[src/rtl/pipelined_pkg.sv]
// Shared definitions for the pipelined MIPS core: opcodes, ISR vector and
// interrupt controller state encoding.
package pipelined_pkg;

  localparam logic [5:0]  OpReti     = 6'h1E;
  localparam logic [5:0]  FunctSetie = 6'h1F;
  localparam logic [31:0] IsrVector  = 32'h0000_03FC;

  typedef enum logic [1:0] {
    StRun,
    StFlush,
    StIsr
  } state_e;

endpackage

[src/rtl/interrupt_ctrl.sv]
// Interrupt controller feeding intr/IE to the decode-stage control unit; owns IE,
// captures EPC, drives the fetch flush while the ISR vector load drains.
module interrupt_ctrl
  import pipelined_pkg::*;
#(
  parameter int unsigned FLUSH_CYCLES = 3,
  parameter logic [5:0]  RETI_OP      = OpReti
) (
  input  logic        clk,
  input  logic        reset,
  input  logic        intr_req,
  output logic        intr_ack,
  input  logic        stall,
  input  logic [31:0] ir_id,
  input  logic [31:0] pc_id,
  input  logic        new_IE,
  output logic        IE,
  output logic        intr,
  output logic        flush,
  output logic [31:0] epc,
  output logic        in_isr
);

  localparam logic [2:0] CntInit = 3'(FLUSH_CYCLES - 1);

  state_e      state_q, state_d;
  logic        ie_q, ie_d;
  logic        pending_q, pending_d;
  logic        ack_q, ack_d;
  logic [2:0]  cnt_q, cnt_d;
  logic [31:0] epc_q, epc_d;

  logic accept;
  logic reti;

  // Only the opcode field matters here; the rest of the word belongs to the decoder.
  logic unused_ir;
  assign unused_ir = ^ir_id[25:0];

  assign reti   = (ir_id[31:26] == RETI_OP);
  assign accept = (state_q == StRun) & pending_q & ie_q & ~stall;

  // State register
  always_ff @(posedge clk) begin
    if (reset) begin
      state_q <= StRun;
    end else begin
      state_q <= state_d;
    end
  end

  // Next-state logic
  always_comb begin
    state_d = state_q;
    unique case (state_q)
      StRun:   if (accept) state_d = StFlush;
      StFlush: if ((cnt_q == 3'd0) && !stall) state_d = StIsr;
      StIsr:   if (reti && !stall) state_d = StRun;
      default: state_d = StRun;
    endcase
  end

  // Outputs
  always_comb begin
    intr     = pending_q & (state_q == StRun);
    flush    = (state_q == StFlush);
    in_isr   = (state_q != StRun);
    IE       = ie_q;
    intr_ack = ack_q;
    epc      = epc_q;
  end

  // Datapath next-state: IE, pending latch, flush counter, EPC, ack pulse
  always_comb begin
    ie_d      = ie_q;
    cnt_d     = cnt_q;
    pending_d = accept ? 1'b0 : (pending_q | intr_req);
    epc_d     = accept ? pc_id : epc_q;
    ack_d     = accept;
    unique case (state_q)
      StRun: begin
        if (accept) begin
          ie_d  = 1'b0;
          cnt_d = CntInit;
        end else if (!stall) begin
          ie_d = new_IE;
        end
      end
      StFlush: begin
        ie_d = 1'b0;
        if (!stall && (cnt_q != 3'd0)) cnt_d = cnt_q - 3'd1;
      end
      StIsr: begin
        // RETI forces IE back on regardless of what the decoder asks for
        if (!stall) ie_d = reti ? 1'b1 : new_IE;
      end
      default: ie_d = 1'b0;
    endcase
  end

  always_ff @(posedge clk) begin
    if (reset) begin
      ie_q      <= 1'b0;
      pending_q <= 1'b0;
      ack_q     <= 1'b0;
      cnt_q     <= 3'd0;
      epc_q     <= 32'd0;
    end else begin
      ie_q      <= ie_d;
      pending_q <= pending_d;
      ack_q     <= ack_d;
      cnt_q     <= cnt_d;
      epc_q     <= epc_d;
    end
  end

endmodule

[config.mk]
export PLATFORM = ihp-sg13g2
export DESIGN_NAME = interrupt_ctrl
export DESIGN_NICKNAME = d
export VERILOG_FILES = /design/src/rtl/pipelined_pkg.sv /design/src/rtl/interrupt_ctrl.sv
export SDC_FILE = /design/constraint.sdc
export NUM_CORES = 1
export LEC_CHECK = 0
export ABC_AREA = 1
export BUFFER_PORTS_ARGS = -buffer_cell sg13g2_buf_2
export CAP_MARGIN = 0
export CORE_MARGIN = 24
export CORE_UTILIZATION = 50
export CTS_BUF_LIST = sg13g2_buf_16
export CTS_CLUSTER_DIAMETER = 50
export DETAILED_ROUTE_END_ITERATION = 10
export GPL_TIMING_DRIVEN = 0
export PLACE_DENSITY = 0.95
export SLEW_MARGIN = 20
export SYNTH_ARGS = -nofsm -noshare
export SYNTH_HDL_FRONTEND = slang
export SYNTH_SLANG_ARGS = --single-unit
[constraint.sdc]
create_clock -name clk -period 1.8 [get_ports clk]
set_input_delay 0.36 -clock clk [delete_from_list [all_inputs] [get_ports clk]]
set_output_delay 0.36 -clock clk [all_outputs]
set_load 0.005 [all_outputs]
Yosys cells after proc, flatten, opt, wreduce, memory -nomap -nowiden
Index checks and enable logic that the tools add are counted.
Widths: inputs -> output; s select.
{"block": "classes", "bitwise": 5, "mux": 12, "eq_ne": 9, "addsub": 1, "n_reduce_logical": 13}
{"cell": "$eq 6x5->1 const B", "n": 1}
{"cell": "$mux 2", "n": 3}
{"cell": "$mux 3", "n": 2}
{"cell": "$ne 2x2->1 const B", "n": 3}
{"cell": "$pmux 2 s3", "n": 1}
{"cell": "$pmux 3 s2", "n": 1}
{"cell": "$reduce_and 3->1", "n": 2}
{"cell": "$mux 1", "n": 4}
{"cell": "$ne 2x1->1 const B", "n": 2}
{"cell": "$reduce_bool 2->1", "n": 2}
{"cell": "$and 1x1->1", "n": 3}
{"cell": "$logic_and 1x1->1", "n": 3}
{"cell": "$logic_not 3->1", "n": 1}
{"cell": "$ne 3x3->1 const B", "n": 1}
{"cell": "$reduce_bool 3->1", "n": 1}
{"cell": "$sub 3x1->3 const B", "n": 1}
{"cell": "$eq 2x1->1 const B", "n": 1}
{"cell": "$eq 2x2->1 const B", "n": 1}
{"cell": "$logic_not 2->1", "n": 1}
{"cell": "$pmux 1 s2", "n": 1}
{"cell": "$reduce_and 2->1", "n": 1}
{"cell": "$reduce_or 2->1", "n": 1}
{"cell": "$logic_not 1->1", "n": 1}
{"cell": "$not 1->1", "n": 1}
{"cell": "$or 1x1->1", "n": 1}
{"block": "word_totals", "in_bits": 69, "output_inout_bits": 37, "ff_bits": 40, "wordCells": 46}

Logic depth before layout (Yosys ltp)
Gate-level depths: netlist of run 1.
{"block": "logic_depth", "ltp_word": 6, "mapped_depth": 7}

Least setup slack after synthesis of run 1
Ideal clock, no wire load.
{"block": "synth_path", "path_type": "input to register", "from": "input stall", "to": "register epc_q[10], in the netlist epc[10]", "t_required_ns": 1.672, "slack_ns": 0.758, "setup_ns": 0.128, "arrival_time_ns": 0.915, "path_stages": 6, "path_cell_list": "nor2_1 nand2_2 nor2_2 buf_8 nand2_2 o21ai_1"}
{"block": "synth_between", "elab_chain_cells": 2}
{"element": "from (decl)", "line": "interrupt_ctrl.sv:13", "source": "input logic stall,"}
{"element": "$not 1->1", "line": "interrupt_ctrl.sv:41", "source": "assign accept = (state_q == StRun) & pending_q & ie_q & ~stall;"}
{"element": "$and 1x1->1", "line": "interrupt_ctrl.sv:41"}
{"element": "to (signal assigned)", "line": "interrupt_ctrl.sv:113", "source": "epc_q <= epc_d;"}
{"element": "to (decl)", "line": "interrupt_ctrl.sv:31", "source": "logic [31:0] epc_q, epc_d;"}
No other way between the ends.
A chain may end at the register's enable or synchronous reset.

Worst setup path in the final report of run 1
{"block": "layout_path", "from": "input stall", "to": "register epc_q[7], in the netlist epc[7]"}
Same word-level chain as after synthesis.

==> results of run 1 <==
-- Yosys cell counts, drive strengths merged --
cell | instances | area (sq um)
nand3b | 1 | 12.70
buf | 7 | 107.0
dfrbpq | 40 | 1960
a21o | 1 | 12.70
nand3 | 3 | 27.22
nor2 | 7 | 54.43
inv | 42 | 239.5
nor2b | 1 | 9.072
nor3 | 3 | 34.47
tiehi | 1 | 7.258
nand2 | 48 | 420.9
o21ai | 33 | 299.4
nand2b | 2 | 18.14
a21oi | 9 | 81.65
-- through the flow --
stage                 util  setup slack, ps  instances  instance area, sq um  hold WS (ps)
floorplan                -            757.5        237                  3567         250.7
global placement    0.7027            576.6        316                  4284         262.3
detailed placement  0.7098            276.3        322                  4327         266.8
CTS                 0.7768            433.3        331                  4736         272.7
global route        0.7768            334.1        331                  4736         293.3
finish              0.7768            438.8        331                  4736         271.9
-- registers in the layout, indices dropped and copies added, names as in the netlist --
name       flops
state_q        2
pending_q      1
cnt_q          3
intr_ack       1
epc           32
IE             1
-- power by group --
| part | internal, mW | switching [mW] | total [mW] |
|---|---|---|---|
| registers | 1.23 | 0.00650 | 1.23 |
| clock network | 0.724 | 0.269 | 0.994 |
| logic | 0.0467 | 0.0522 | 0.0990 |
| total | 2.00 | 0.328 | 2.33 |
-- final cells by class --
type,count,area [sq um],share of cell area
Timing Repair Buffer,85,760.2,0.1605
Clock buffer,9,408.2,0.08621
Buffer,7,107.1,0.02261
Tie cell,40,290.3,0.06130
Sequential cell,40,1960,0.4138
Inverter,42,239.5,0.05057
Multi-Input combinational cell,108,970.7,0.2050
-- worst paths after layout --
| path | to | slack (ps) | cells after the start |
|---|---|---|---|
| worst max-delay path | epc[7] | 440 | 8 |
| worst min-delay path | cnt_q[2] | 270 | 2 |
| worst max register to register | epc[7] | 490 | 8 |
| worst min register to register | cnt_q[2] | 270 | 2 |
-- cells by family (layout without fill, tap and decap cells) --
logic type,count (synthesis),count (layout)
flip-flops,40,40
other,1,40
buffers and inverters,49,143
AO/OA/AOI/OAI,43,43
AND/OR/NAND/NOR,65,65
-- critical path, delay by kind of cell --
kind / cells / cell delay (ps)
simple gates: 4 / 550
buf+inv: 3 / 410
compound gates: 1 / 60
-- per-layer routing --
metal   global-route usage  up-vias  wire [um]
Metal1                   -      866          -
Metal2              0.1472      595       3834
Metal3             0.09998       20       3185
Metal5                   0        -          0
Metal4                   0        0         60
==> run_summary.xml, run 1 <==
<?xml version="1.0" encoding="UTF-8"?>
<metrics>
  <group name="run_status">
    <metric name="status" unit="">completed</metric>
  </group>
  <group name="place">
    <metric name="detailed_place_hpwl" unit="um">5933</metric>
    <metric name="finalWeightedCongestion" unit="">0.5270</metric>
    <metric name="io_buffer_count" unit="">79</metric>
  </group>
  <group name="critical_path">
    <metric name="setup.worst_path.start" unit="">stall</metric>
    <metric name="cp-start-kind" unit="">primary input</metric>
    <metric name="worst-endpoint-required" unit="ps">1820</metric>
    <metric name="timing.critical_path.arrival" unit="ps">1380</metric>
    <metric name="worstReg2RegStart" unit="">IE</metric>
    <metric name="cp_common_cell" unit="">sg13g2_nand2_2</metric>
    <metric name="slowest_stage_cell_on_the_critical_path" unit="">sg13g2_nor2_2</metric>
    <metric name="crit_path_capture_type" unit="">flop</metric>
    <metric name="criticalPathCategory" unit="">in -&gt; reg</metric>
    <metric name="worstPathMaxFanout" unit="">8</metric>
    <metric name="critical_path.cell_chain" unit="">buf_2 &gt; nor2_1 &gt; nand2_2 &gt; nor2_2 &gt; buf_8 &gt; buf_1 &gt; nand2_2 &gt; o21ai_1</metric>
    <metric name="slowest_delay" unit="ps">210</metric>
  </group>
  <group name="sta">
    <metric name="rsz_0062_raised_after_global_routing" unit="">false</metric>
    <metric name="hold_violations" unit="">0</metric>
    <metric name="setup_viol" unit="">0</metric>
    <metric name="slew_violations" unit="">0</metric>
    <metric name="timing.final.crit_share" unit="">0.7562</metric>
    <metric name="pins_over_their_fanout_limit" unit="">0</metric>
    <metric name="tightest_slew" unit="ps">239.1</metric>
    <metric name="fin_crit" unit="ps">1361</metric>
    <metric name="setup_total_negative_slack" unit="ps">0</metric>
    <metric name="finClkSkew" unit="ps">2.373</metric>
    <metric name="max_slew_margin" unit="">0.9046</metric>
    <metric name="max_freq" unit="MHz">734.6</metric>
  </group>
  <group name="floorplan">
    <metric name="pin_count" unit="">106</metric>
    <metric name="tap-cell-count" unit="">0</metric>
    <metric name="die_x" unit="um">129.0</metric>
    <metric name="die_area" unit="sq um">16650</metric>
    <metric name="placeableCoreArea" unit="sq um">6096</metric>
    <metric name="placement_rows" unit="">20</metric>
    <metric name="initial_core_util" unit="">0.5387</metric>
    <metric name="dieHeight" unit="um">129.0</metric>
  </group>
  <group name="power">
    <metric name="power_density_over_cell_area" unit="nW/um^2">491.4</metric>
    <metric name="finalPower" unit="mW">2.327</metric>
    <metric name="largest_voltage_drop_on_the_vdd_net" unit="V">0.002927</metric>
    <metric name="leakage" unit="nW">122.7</metric>
  </group>
  <group name="yosys">
    <metric name="synthesis.area_per_instance" unit="sq um">16.59</metric>
    <metric name="combinational_family_with_the_most_area_after_synthesis" unit="">simple AND/OR/NAND/NOR gates</metric>
    <metric name="synthCells" unit="">198</metric>
    <metric name="post_synth_num_cell_types" unit="">19</metric>
    <metric name="yosys_register_bits" unit="">40</metric>
    <metric name="synth_compound_area_frac" unit="">0.1199</metric>
    <metric name="synth-xor-area-share" unit="">0</metric>
    <metric name="synth_simple_gate_area_share" unit="">0.1757</metric>
    <metric name="mappedNetlistArea" unit="sq um">3284</metric>
    <metric name="synthMuxAreaShare" unit="">0</metric>
    <metric name="ys_warn_count" unit="">1</metric>
    <metric name="seq_area_frac_synth" unit="">0.5967</metric>
  </group>
  <group name="cts">
    <metric name="ctsHtreeMaxLevel" unit="">3</metric>
    <metric name="postCtsSetupBuffers" unit="">0</metric>
    <metric name="bufs_on_longest_clock_path" unit="">2</metric>
    <metric name="root_buffer" unit="">sg13g2_buf_16</metric>
    <metric name="worst_path_clk_slew" unit="ps">20</metric>
    <metric name="tritoncts" unit="">built</metric>
    <metric name="cts-buffers-inserted" unit="">9</metric>
    <metric name="numClockSinks" unit="">40</metric>
    <metric name="clock_latency" unit="ps">160</metric>
    <metric name="holdBufCountCts" unit="">0</metric>
    <metric name="cts_repair_resize_count" unit="">0</metric>
  </group>
  <group name="finish">
    <metric name="layout_commonest_cell" unit="">sg13g2_buf_2</metric>
    <metric name="ant_diodes" unit="">0</metric>
    <metric name="fraction_of_final_layout_cells_with_drive_strength_greater_than_1" unit="">0.3595</metric>
    <metric name="areaGrowthSynthToFinish" unit="%">44.20</metric>
    <metric name="layout.cells.most_common_list" unit="">sg13g2_buf_2 (83), sg13g2_dfrbpq_1 (40), sg13g2_tiehi (40), sg13g2_inv_1 (40), sg13g2_o21ai_1 (33)</metric>
    <metric name="filler_cell_count" unit="">257</metric>
    <metric name="final_net_count" unit="">402</metric>
  </group>
  <group name="drt">
    <metric name="detail_route.drc_violations" unit="">0</metric>
    <metric name="route.antenna.remaining_nets" unit="">0</metric>
    <metric name="detail_route.first_pass.iterations" unit="">4</metric>
    <metric name="wl_per_cell" unit="um">21.39</metric>
    <metric name="detailroute.via_count" unit="">1481</metric>
    <metric name="vias_per_cell" unit="">4.474</metric>
    <metric name="detail_route.wirelength" unit="um">7079</metric>
    <metric name="dr.first_iter.drc_count" unit="">78</metric>
  </group>
  <group name="global_route">
    <metric name="grt_overflow_total" unit="">0</metric>
    <metric name="grt_pass1_wl" unit="um">10470</metric>
    <metric name="number_of_antenna_violations_at_the_first_check_in_global_routing" unit="">0</metric>
    <metric name="grt_max_degree" unit="">9</metric>
    <metric name="first_global_vias" unit="">1600</metric>
    <metric name="gr-usage-all-layers" unit="">0.06044</metric>
  </group>
  <group name="flow_run">
    <metric name="timing.max_cap.violations" unit="">0</metric>
  </group>
  <group name="min_path">
    <metric name="min_path_type" unit="">reg -&gt; reg</metric>
    <metric name="hold_start" unit="">cnt_q[2]</metric>
  </group>
</metrics>
Note: power is estimated with default switching activity, not from simulation.
==> run 2: changes to the inputs <==
- CORE_UTILIZATION: 50 -> 46
- PLACE_DENSITY: 0.95 -> 0.91
- clock period: 1.8 -> 1.41 ns (I/O delays scaled with it)
==> run 2 against run 1 <==
Compared with the run above:
- power rose by 28%
- final area rose by 0.50%
- sequential power increased by 28%
- clock power rose by 28%
- worst setup slack worse by 240 ps
- first-iteration DRC count is 36% higher
- via count is 2.6% higher
- worst hold slack worse by 1.3 ps
- largest cell class unchanged
==> run_summary.xml, run 2 (same netlist as run 1, synthesis figures left out) <==
<?xml version="1.0" encoding="UTF-8"?>
<metrics>
  <group name="floorplan">
    <metric name="dieHeight" unit="um">132.5</metric>
    <metric name="die_x" unit="um">132.5</metric>
    <metric name="placeableCoreArea" unit="sq um">6706</metric>
    <metric name="die_area" unit="sq um">17550</metric>
    <metric name="tap-cell-count" unit="">0</metric>
    <metric name="initial_core_util" unit="">0.4897</metric>
    <metric name="pin_count" unit="">106</metric>
    <metric name="placement_rows" unit="">21</metric>
  </group>
  <group name="cts">
    <metric name="bufs_on_longest_clock_path" unit="">2</metric>
    <metric name="worst_path_clk_slew" unit="ps">20</metric>
    <metric name="ctsHtreeMaxLevel" unit="">3</metric>
    <metric name="cts-buffers-inserted" unit="">9</metric>
    <metric name="root_buffer" unit="">sg13g2_buf_16</metric>
    <metric name="numClockSinks" unit="">40</metric>
    <metric name="tritoncts" unit="">built</metric>
    <metric name="clock_latency" unit="ps">160</metric>
  </group>
  <group name="place">
    <metric name="detailed_place_hpwl" unit="um">5830</metric>
    <metric name="finalWeightedCongestion" unit="">0.5243</metric>
    <metric name="cell_area_after_placement" unit="sq um">4327</metric>
    <metric name="pre_cts_ws" unit="ps">-10.96</metric>
    <metric name="io_buffer_count" unit="">79</metric>
    <metric name="place_inst" unit="">322</metric>
  </group>
  <group name="critical_path">
    <metric name="criticalPathCategory" unit="">reg -&gt; reg</metric>
    <metric name="crit_path_capture_type" unit="">flop</metric>
    <metric name="critical_path.cell_chain" unit="">inv_4 &gt; nor2_1 &gt; nand2_2 &gt; nor2_2 &gt; buf_8 &gt; buf_8 &gt; buf_1 &gt; nand2_2 &gt; o21ai_1</metric>
    <metric name="worst-endpoint-required" unit="ps">1440</metric>
    <metric name="cp-start-kind" unit="">flop</metric>
    <metric name="timing.critical_path.max_delay_family" unit="">buffers and inverters</metric>
    <metric name="slowest_stage_cell_on_the_critical_path" unit="">sg13g2_buf_1</metric>
    <metric name="timing.critical_path.arrival" unit="ps">1240</metric>
    <metric name="worstPathMaxFanout" unit="">8</metric>
    <metric name="cp.buffers_inverters" unit="">4</metric>
    <metric name="slowest_delay" unit="ps">220</metric>
  </group>
  <group name="sta">
    <metric name="slew_violations" unit="">0</metric>
    <metric name="finClkSkew" unit="ps">2.226</metric>
    <metric name="timing.final.crit_share" unit="">0.8586</metric>
    <metric name="max_freq" unit="MHz">826.0</metric>
    <metric name="fin_crit" unit="ps">1211</metric>
    <metric name="tightest_slew" unit="ps">246.0</metric>
    <metric name="max_slew_margin" unit="">0.9019</metric>
    <metric name="worst_slack" unit="ps">199.4</metric>
    <metric name="hold_violations" unit="">0</metric>
    <metric name="pins_over_their_fanout_limit" unit="">0</metric>
    <metric name="rsz_0062_raised_after_global_routing" unit="">false</metric>
    <metric name="finalHoldWorstSlack" unit="ps">270.5</metric>
    <metric name="setup_viol" unit="">0</metric>
  </group>
  <group name="finish">
    <metric name="filler_cell_count" unit="">309</metric>
    <metric name="ant_diodes" unit="">0</metric>
    <metric name="final_design_area_no_fill" unit="sq um">4759</metric>
    <metric name="layout.cells.most_common_list" unit="">sg13g2_buf_2 (83), sg13g2_dfrbpq_1 (40), sg13g2_tiehi (40), sg13g2_inv_1 (40), sg13g2_o21ai_1 (33)</metric>
    <metric name="final_net_count" unit="">403</metric>
    <metric name="areaGrowthSynthToFinish" unit="%">44.92</metric>
    <metric name="finalNonFillerCells" unit="">332</metric>
    <metric name="layout_commonest_cell" unit="">sg13g2_buf_2</metric>
    <metric name="fraction_of_final_layout_cells_with_drive_strength_greater_than_1" unit="">0.3614</metric>
    <metric name="number_of_flip_flops_in_the_largest_register" unit="">32</metric>
  </group>
  <group name="run_status">
    <metric name="status" unit="">completed</metric>
  </group>
  <group name="drt">
    <metric name="detailroute.via_count" unit="">1519</metric>
    <metric name="vias_per_cell" unit="">4.575</metric>
    <metric name="detail_route.drc_violations" unit="">0</metric>
    <metric name="detail_route.wirelength" unit="um">6957</metric>
    <metric name="detail_route.first_pass.iterations" unit="">4</metric>
    <metric name="dr.first_iter.drc_count" unit="">106</metric>
    <metric name="route.antenna.remaining_nets" unit="">0</metric>
    <metric name="wl_per_cell" unit="um">20.95</metric>
  </group>
  <group name="power">
    <metric name="leakage" unit="nW">158.3</metric>
    <metric name="power_density_over_cell_area" unit="nW/um^2">623.9</metric>
    <metric name="finalPower" unit="mW">2.969</metric>
    <metric name="largest_voltage_drop_on_the_vdd_net" unit="V">0.002833</metric>
  </group>
  <group name="flow_run">
    <metric name="timing.max_cap.violations" unit="">0</metric>
  </group>
  <group name="global_route">
    <metric name="gr-usage-all-layers" unit="">0.05363</metric>
    <metric name="grt_overflow_total" unit="">0</metric>
    <metric name="first_global_vias" unit="">1568</metric>
    <metric name="grt_pass1_wl" unit="um">10220</metric>
    <metric name="number_of_antenna_violations_at_the_first_check_in_global_routing" unit="">0</metric>
    <metric name="grt_max_degree" unit="">9</metric>
  </group>
  <group name="min_path">
    <metric name="min_path_type" unit="">reg -&gt; reg</metric>
  </group>
</metrics>
[run 2: changes by cell type in the layout (fill, tap and decap cells not counted), sizes merged]
cell and change:
buf +1
[run 2: worst reg2reg max path: cells and delay by family (launching register included)]
family                 cells  stage delay [ps]
AND/OR/NAND/NOR            4              400
AO/OA/AOI/OAI              1               40
buffers and inverters      4              430
flip-flops                 1              210
[run 2: final cells by class]
cell class,instances,area [sq um],area share
clock buffer,9,408.2,0.08578
buffer,7,107.1,0.02249
timing repair buffer,86,783.8,0.1647
inverter,42,239.5,0.05032
multi-input combinational,108,970.7,0.2040
sequential,40,1960,0.4117
tie,40,290.3,0.06100
[run 2: routing by layer]
layer	vias to the layer above	track usage	share of wire	wire length, um
Metal1	870	-	-	-
Metal2	624	0.1448	0.59	4088
Metal3	25	0.07773	0.40	2757
Metal4	0	0	0.016	111
Metal5	-	0	0	0
[run 2: stage by stage]
stage | utilization | setup TNS (ps)
final | 0.7097 | 0
after global routing | 0.7097 | 0
after CTS | 0.7062 | 0
after detailed placement | 0.6453 | -13.91
after global placement | 0.6388 | 0
after floorplan | - | 0
[run 2: power breakdown]
| part | switching (mW) | total [mW] | internal (mW) |
|---|---|---|---|
| Combinational | 0.0666 | 0.127 | 0.0604 |
| Sequential | 0.00809 | 1.58 | 1.57 |
| Clock | 0.341 | 1.27 | 0.925 |
| Total | 0.416 | 2.97 | 2.55 |
[run 2: final timing paths]
path              startpoint        to  slack, ps  cells after the start
setup / recovery          IE   epc[10]        200                      9
hold / removal      cnt_q[2]  cnt_q[2]        270                      2
setup reg to reg          IE   epc[10]        200                      9
hold reg to reg     cnt_q[2]  cnt_q[2]        270                      2
[run 2: timing repair]
item                       4_1_cts  5_1_grt
gates resized for setup          0        0
setup buffers                    0        1
setup endpoints to repair        0       10
hold buffers                     0        0
==> run 3: changes to the inputs <==
- CORE_MARGIN: 24 -> 22
==> run 3 against run 2 <==
Compared with the run above:
- routed wire length down 0.79%
- via count down 0.92%
- combinational power about the same
- first-iteration DRC count down 66%
- worst hold slack worse by 0.57 ps
- critical path type unchanged
==> run_summary.xml, run 3 (same netlist as run 1, synthesis figures left out) <==
<?xml version="1.0" encoding="UTF-8"?>
<metrics>
  <group name="floorplan">
    <metric name="die_x" unit="um">128.5</metric>
    <metric name="pin_count" unit="">106</metric>
    <metric name="placement_rows" unit="">22</metric>
    <metric name="initial_core_util" unit="">0.4701</metric>
    <metric name="die_area" unit="sq um">16510</metric>
    <metric name="tap-cell-count" unit="">0</metric>
    <metric name="dieHeight" unit="um">128.5</metric>
    <metric name="placeableCoreArea" unit="sq um">6985</metric>
  </group>
  <group name="sta">
    <metric name="finClkSkew" unit="ps">1.078</metric>
    <metric name="rsz_0062_raised_after_global_routing" unit="">false</metric>
    <metric name="timing.final.crit_share" unit="">0.8731</metric>
    <metric name="setup_viol" unit="">0</metric>
    <metric name="max_slew_margin" unit="">0.9008</metric>
    <metric name="setup_total_negative_slack" unit="ps">0</metric>
    <metric name="hold_violations" unit="">0</metric>
    <metric name="tightest_slew" unit="ps">248.8</metric>
    <metric name="slew_violations" unit="">0</metric>
    <metric name="max_freq" unit="MHz">812.3</metric>
    <metric name="fin_crit" unit="ps">1231</metric>
    <metric name="worst_slack" unit="ps">179.0</metric>
    <metric name="pins_over_their_fanout_limit" unit="">0</metric>
  </group>
  <group name="cts">
    <metric name="holdBufCountCts" unit="">0</metric>
    <metric name="numClockSinks" unit="">40</metric>
    <metric name="ctsHtreeMaxLevel" unit="">3</metric>
    <metric name="cts_repair_resize_count" unit="">0</metric>
    <metric name="bufs_on_longest_clock_path" unit="">2</metric>
    <metric name="root_buffer" unit="">sg13g2_buf_16</metric>
    <metric name="worst_path_clk_slew" unit="ps">20</metric>
    <metric name="tritoncts" unit="">built</metric>
    <metric name="clock_latency" unit="ps">160</metric>
    <metric name="cts-buffers-inserted" unit="">9</metric>
  </group>
  <group name="drt">
    <metric name="detail_route.first_pass.iterations" unit="">4</metric>
    <metric name="detailroute.via_count" unit="">1505</metric>
    <metric name="route.metal3.wl" unit="um">2777</metric>
    <metric name="wirelength_metal2" unit="um">4039</metric>
    <metric name="detail_route.wirelength" unit="um">6902</metric>
    <metric name="metal4_wirelength" unit="um">86</metric>
    <metric name="vias_per_cell" unit="">4.533</metric>
    <metric name="wl_per_cell" unit="um">20.79</metric>
    <metric name="route.antenna.remaining_nets" unit="">0</metric>
    <metric name="dr.first_iter.drc_count" unit="">36</metric>
    <metric name="detail_route.drc_violations" unit="">0</metric>
  </group>
  <group name="critical_path">
    <metric name="timing.critical_path.arrival" unit="ps">1250</metric>
    <metric name="worstPathMaxFanout" unit="">8</metric>
    <metric name="criticalPathCategory" unit="">reg -&gt; reg</metric>
    <metric name="crit_path_capture_type" unit="">flop</metric>
    <metric name="worst-endpoint-required" unit="ps">1430</metric>
    <metric name="r2r_slack" unit="ps">180</metric>
    <metric name="cp-start-kind" unit="">flop</metric>
  </group>
  <group name="power">
    <metric name="cell_internal_pwr" unit="mW">2.553</metric>
    <metric name="netSwitchingFraction" unit="">0.1417</metric>
    <metric name="clock_power_share" unit="">0.428</metric>
    <metric name="power_frac_seq" unit="">0.530</metric>
    <metric name="leakage" unit="nW">176.1</metric>
    <metric name="power_density_over_cell_area" unit="nW/um^2">625.0</metric>
    <metric name="finalPower" unit="mW">2.975</metric>
    <metric name="switching_power_total" unit="mW">0.4216</metric>
    <metric name="comb_power_share" unit="">0.043</metric>
    <metric name="largest_voltage_drop_on_the_vdd_net" unit="V">0.005413</metric>
  </group>
  <group name="min_path">
    <metric name="min_path_type" unit="">reg -&gt; reg</metric>
  </group>
  <group name="finish">
    <metric name="fraction_of_final_layout_cells_with_drive_strength_greater_than_1" unit="">0.3614</metric>
    <metric name="layout.cells.most_common_list" unit="">sg13g2_buf_2 (83), sg13g2_dfrbpq_1 (40), sg13g2_tiehi (40), sg13g2_inv_1 (40), sg13g2_o21ai_1 (33)</metric>
    <metric name="layout_commonest_cell" unit="">sg13g2_buf_2</metric>
    <metric name="number_of_flip_flops_in_the_largest_register" unit="">32</metric>
    <metric name="filler_cell_count" unit="">339</metric>
    <metric name="final_net_count" unit="">403</metric>
    <metric name="postLayoutCoreUtil" unit="">0.6813</metric>
    <metric name="ant_diodes" unit="">0</metric>
    <metric name="areaGrowthSynthToFinish" unit="%">44.92</metric>
  </group>
  <group name="global_route">
    <metric name="gr-usage-metal3" unit="">0.08624</metric>
    <metric name="busiest_layer" unit="">Metal2</metric>
    <metric name="grt_pass1_wl" unit="um">10140</metric>
    <metric name="grtUsagemetal4" unit="">0</metric>
    <metric name="grt_overflow_total" unit="">0</metric>
    <metric name="gr-usage-all-layers" unit="">0.05930</metric>
    <metric name="grt.metal2_usage" unit="">0.1608</metric>
    <metric name="grt_max_degree" unit="">9</metric>
    <metric name="first_global_vias" unit="">1552</metric>
    <metric name="number_of_antenna_violations_at_the_first_check_in_global_routing" unit="">0</metric>
  </group>
  <group name="place">
    <metric name="detailed_place_hpwl" unit="um">5742</metric>
    <metric name="finalWeightedCongestion" unit="">0.5442</metric>
    <metric name="pre_cts_ws" unit="ps">-70.49</metric>
    <metric name="io_buffer_count" unit="">79</metric>
  </group>
  <group name="run_status">
    <metric name="status" unit="">completed</metric>
  </group>
  <group name="flow_run">
    <metric name="timing.max_cap.violations" unit="">0</metric>
  </group>
</metrics>
==> run 3: cell counts in the layout (fill, tap and decap cells not counted) <==
No cell type changed its count.
==> run 3: power groups by stage <==
stage / Combinational, mW / Clock [mW] / Sequential, mW
after floorplan: 0.0508 / 0 / 1.59
after global placement: 0.119 / 0 / 1.59
after detailed placement: 0.125 / 0 / 1.59
after CTS: 0.126 / 1.29 / 1.58
after global routing: 0.141 / 1.33 / 1.58
final: 0.127 / 1.27 / 1.58
==> run 3: per-stage QoR <==
step	instances	hold WS, ps	instance area [sq um]
6_report	332	270.0	4759
5_1_grt	332	272.7	4759
4_1_cts	331	272.1	4736
3_5_place_dp	322	267.5	4327
3_3_place_gp	316	263.5	4284
2_1_floorplan	237	250.7	3567
==> run 3: critical path, stage by stage (launching register included) <==
cell             delay [ps]
sg13g2_dfrbpq_1         210
sg13g2_inv_4             40
sg13g2_nor3_2           100
sg13g2_nand2_2          130
sg13g2_nor2_2            90
sg13g2_buf_8            100
sg13g2_buf_8             70
sg13g2_buf_1            220
sg13g2_nand2_2           90
sg13g2_o21ai_1           50
==> run 3: area by class of cell <==
| cell class | count | area, sq um | area share |
|---|---|---|---|
| buffer | 7 | 107.1 | 0.02249 |
| sequential | 40 | 1960 | 0.4117 |
| tie | 40 | 290.3 | 0.06100 |
| inverter | 42 | 239.5 | 0.05032 |
| timing repair buffer | 86 | 783.8 | 0.1647 |
| clock buffer | 9 | 408.2 | 0.08578 |
| multi-input combinational | 108 | 970.7 | 0.2040 |
==> run 3: per-layer routing <==
layer | up-vias | share of wire
Metal2 | 613 | 0.59
Metal1 | 870 | -
Metal5 | - | 0
Metal4 | 0 | 0.012
Metal3 | 22 | 0.40
==> run 3: worst paths after layout <==
check                                end      start  cells past startpoint
worst max-delay path              epc[8]  pending_q                      9
worst min register to register  cnt_q[2]   cnt_q[2]                      2
worst max register to register    epc[8]  pending_q                      9
worst min-delay path            cnt_q[2]   cnt_q[2]                      2
==> run 3: repair_timing <==
action                                  CTS  global route
setup buffers                             0             1
hold endpoints to repair                  0             0
endpoints found under the setup margin    0            14
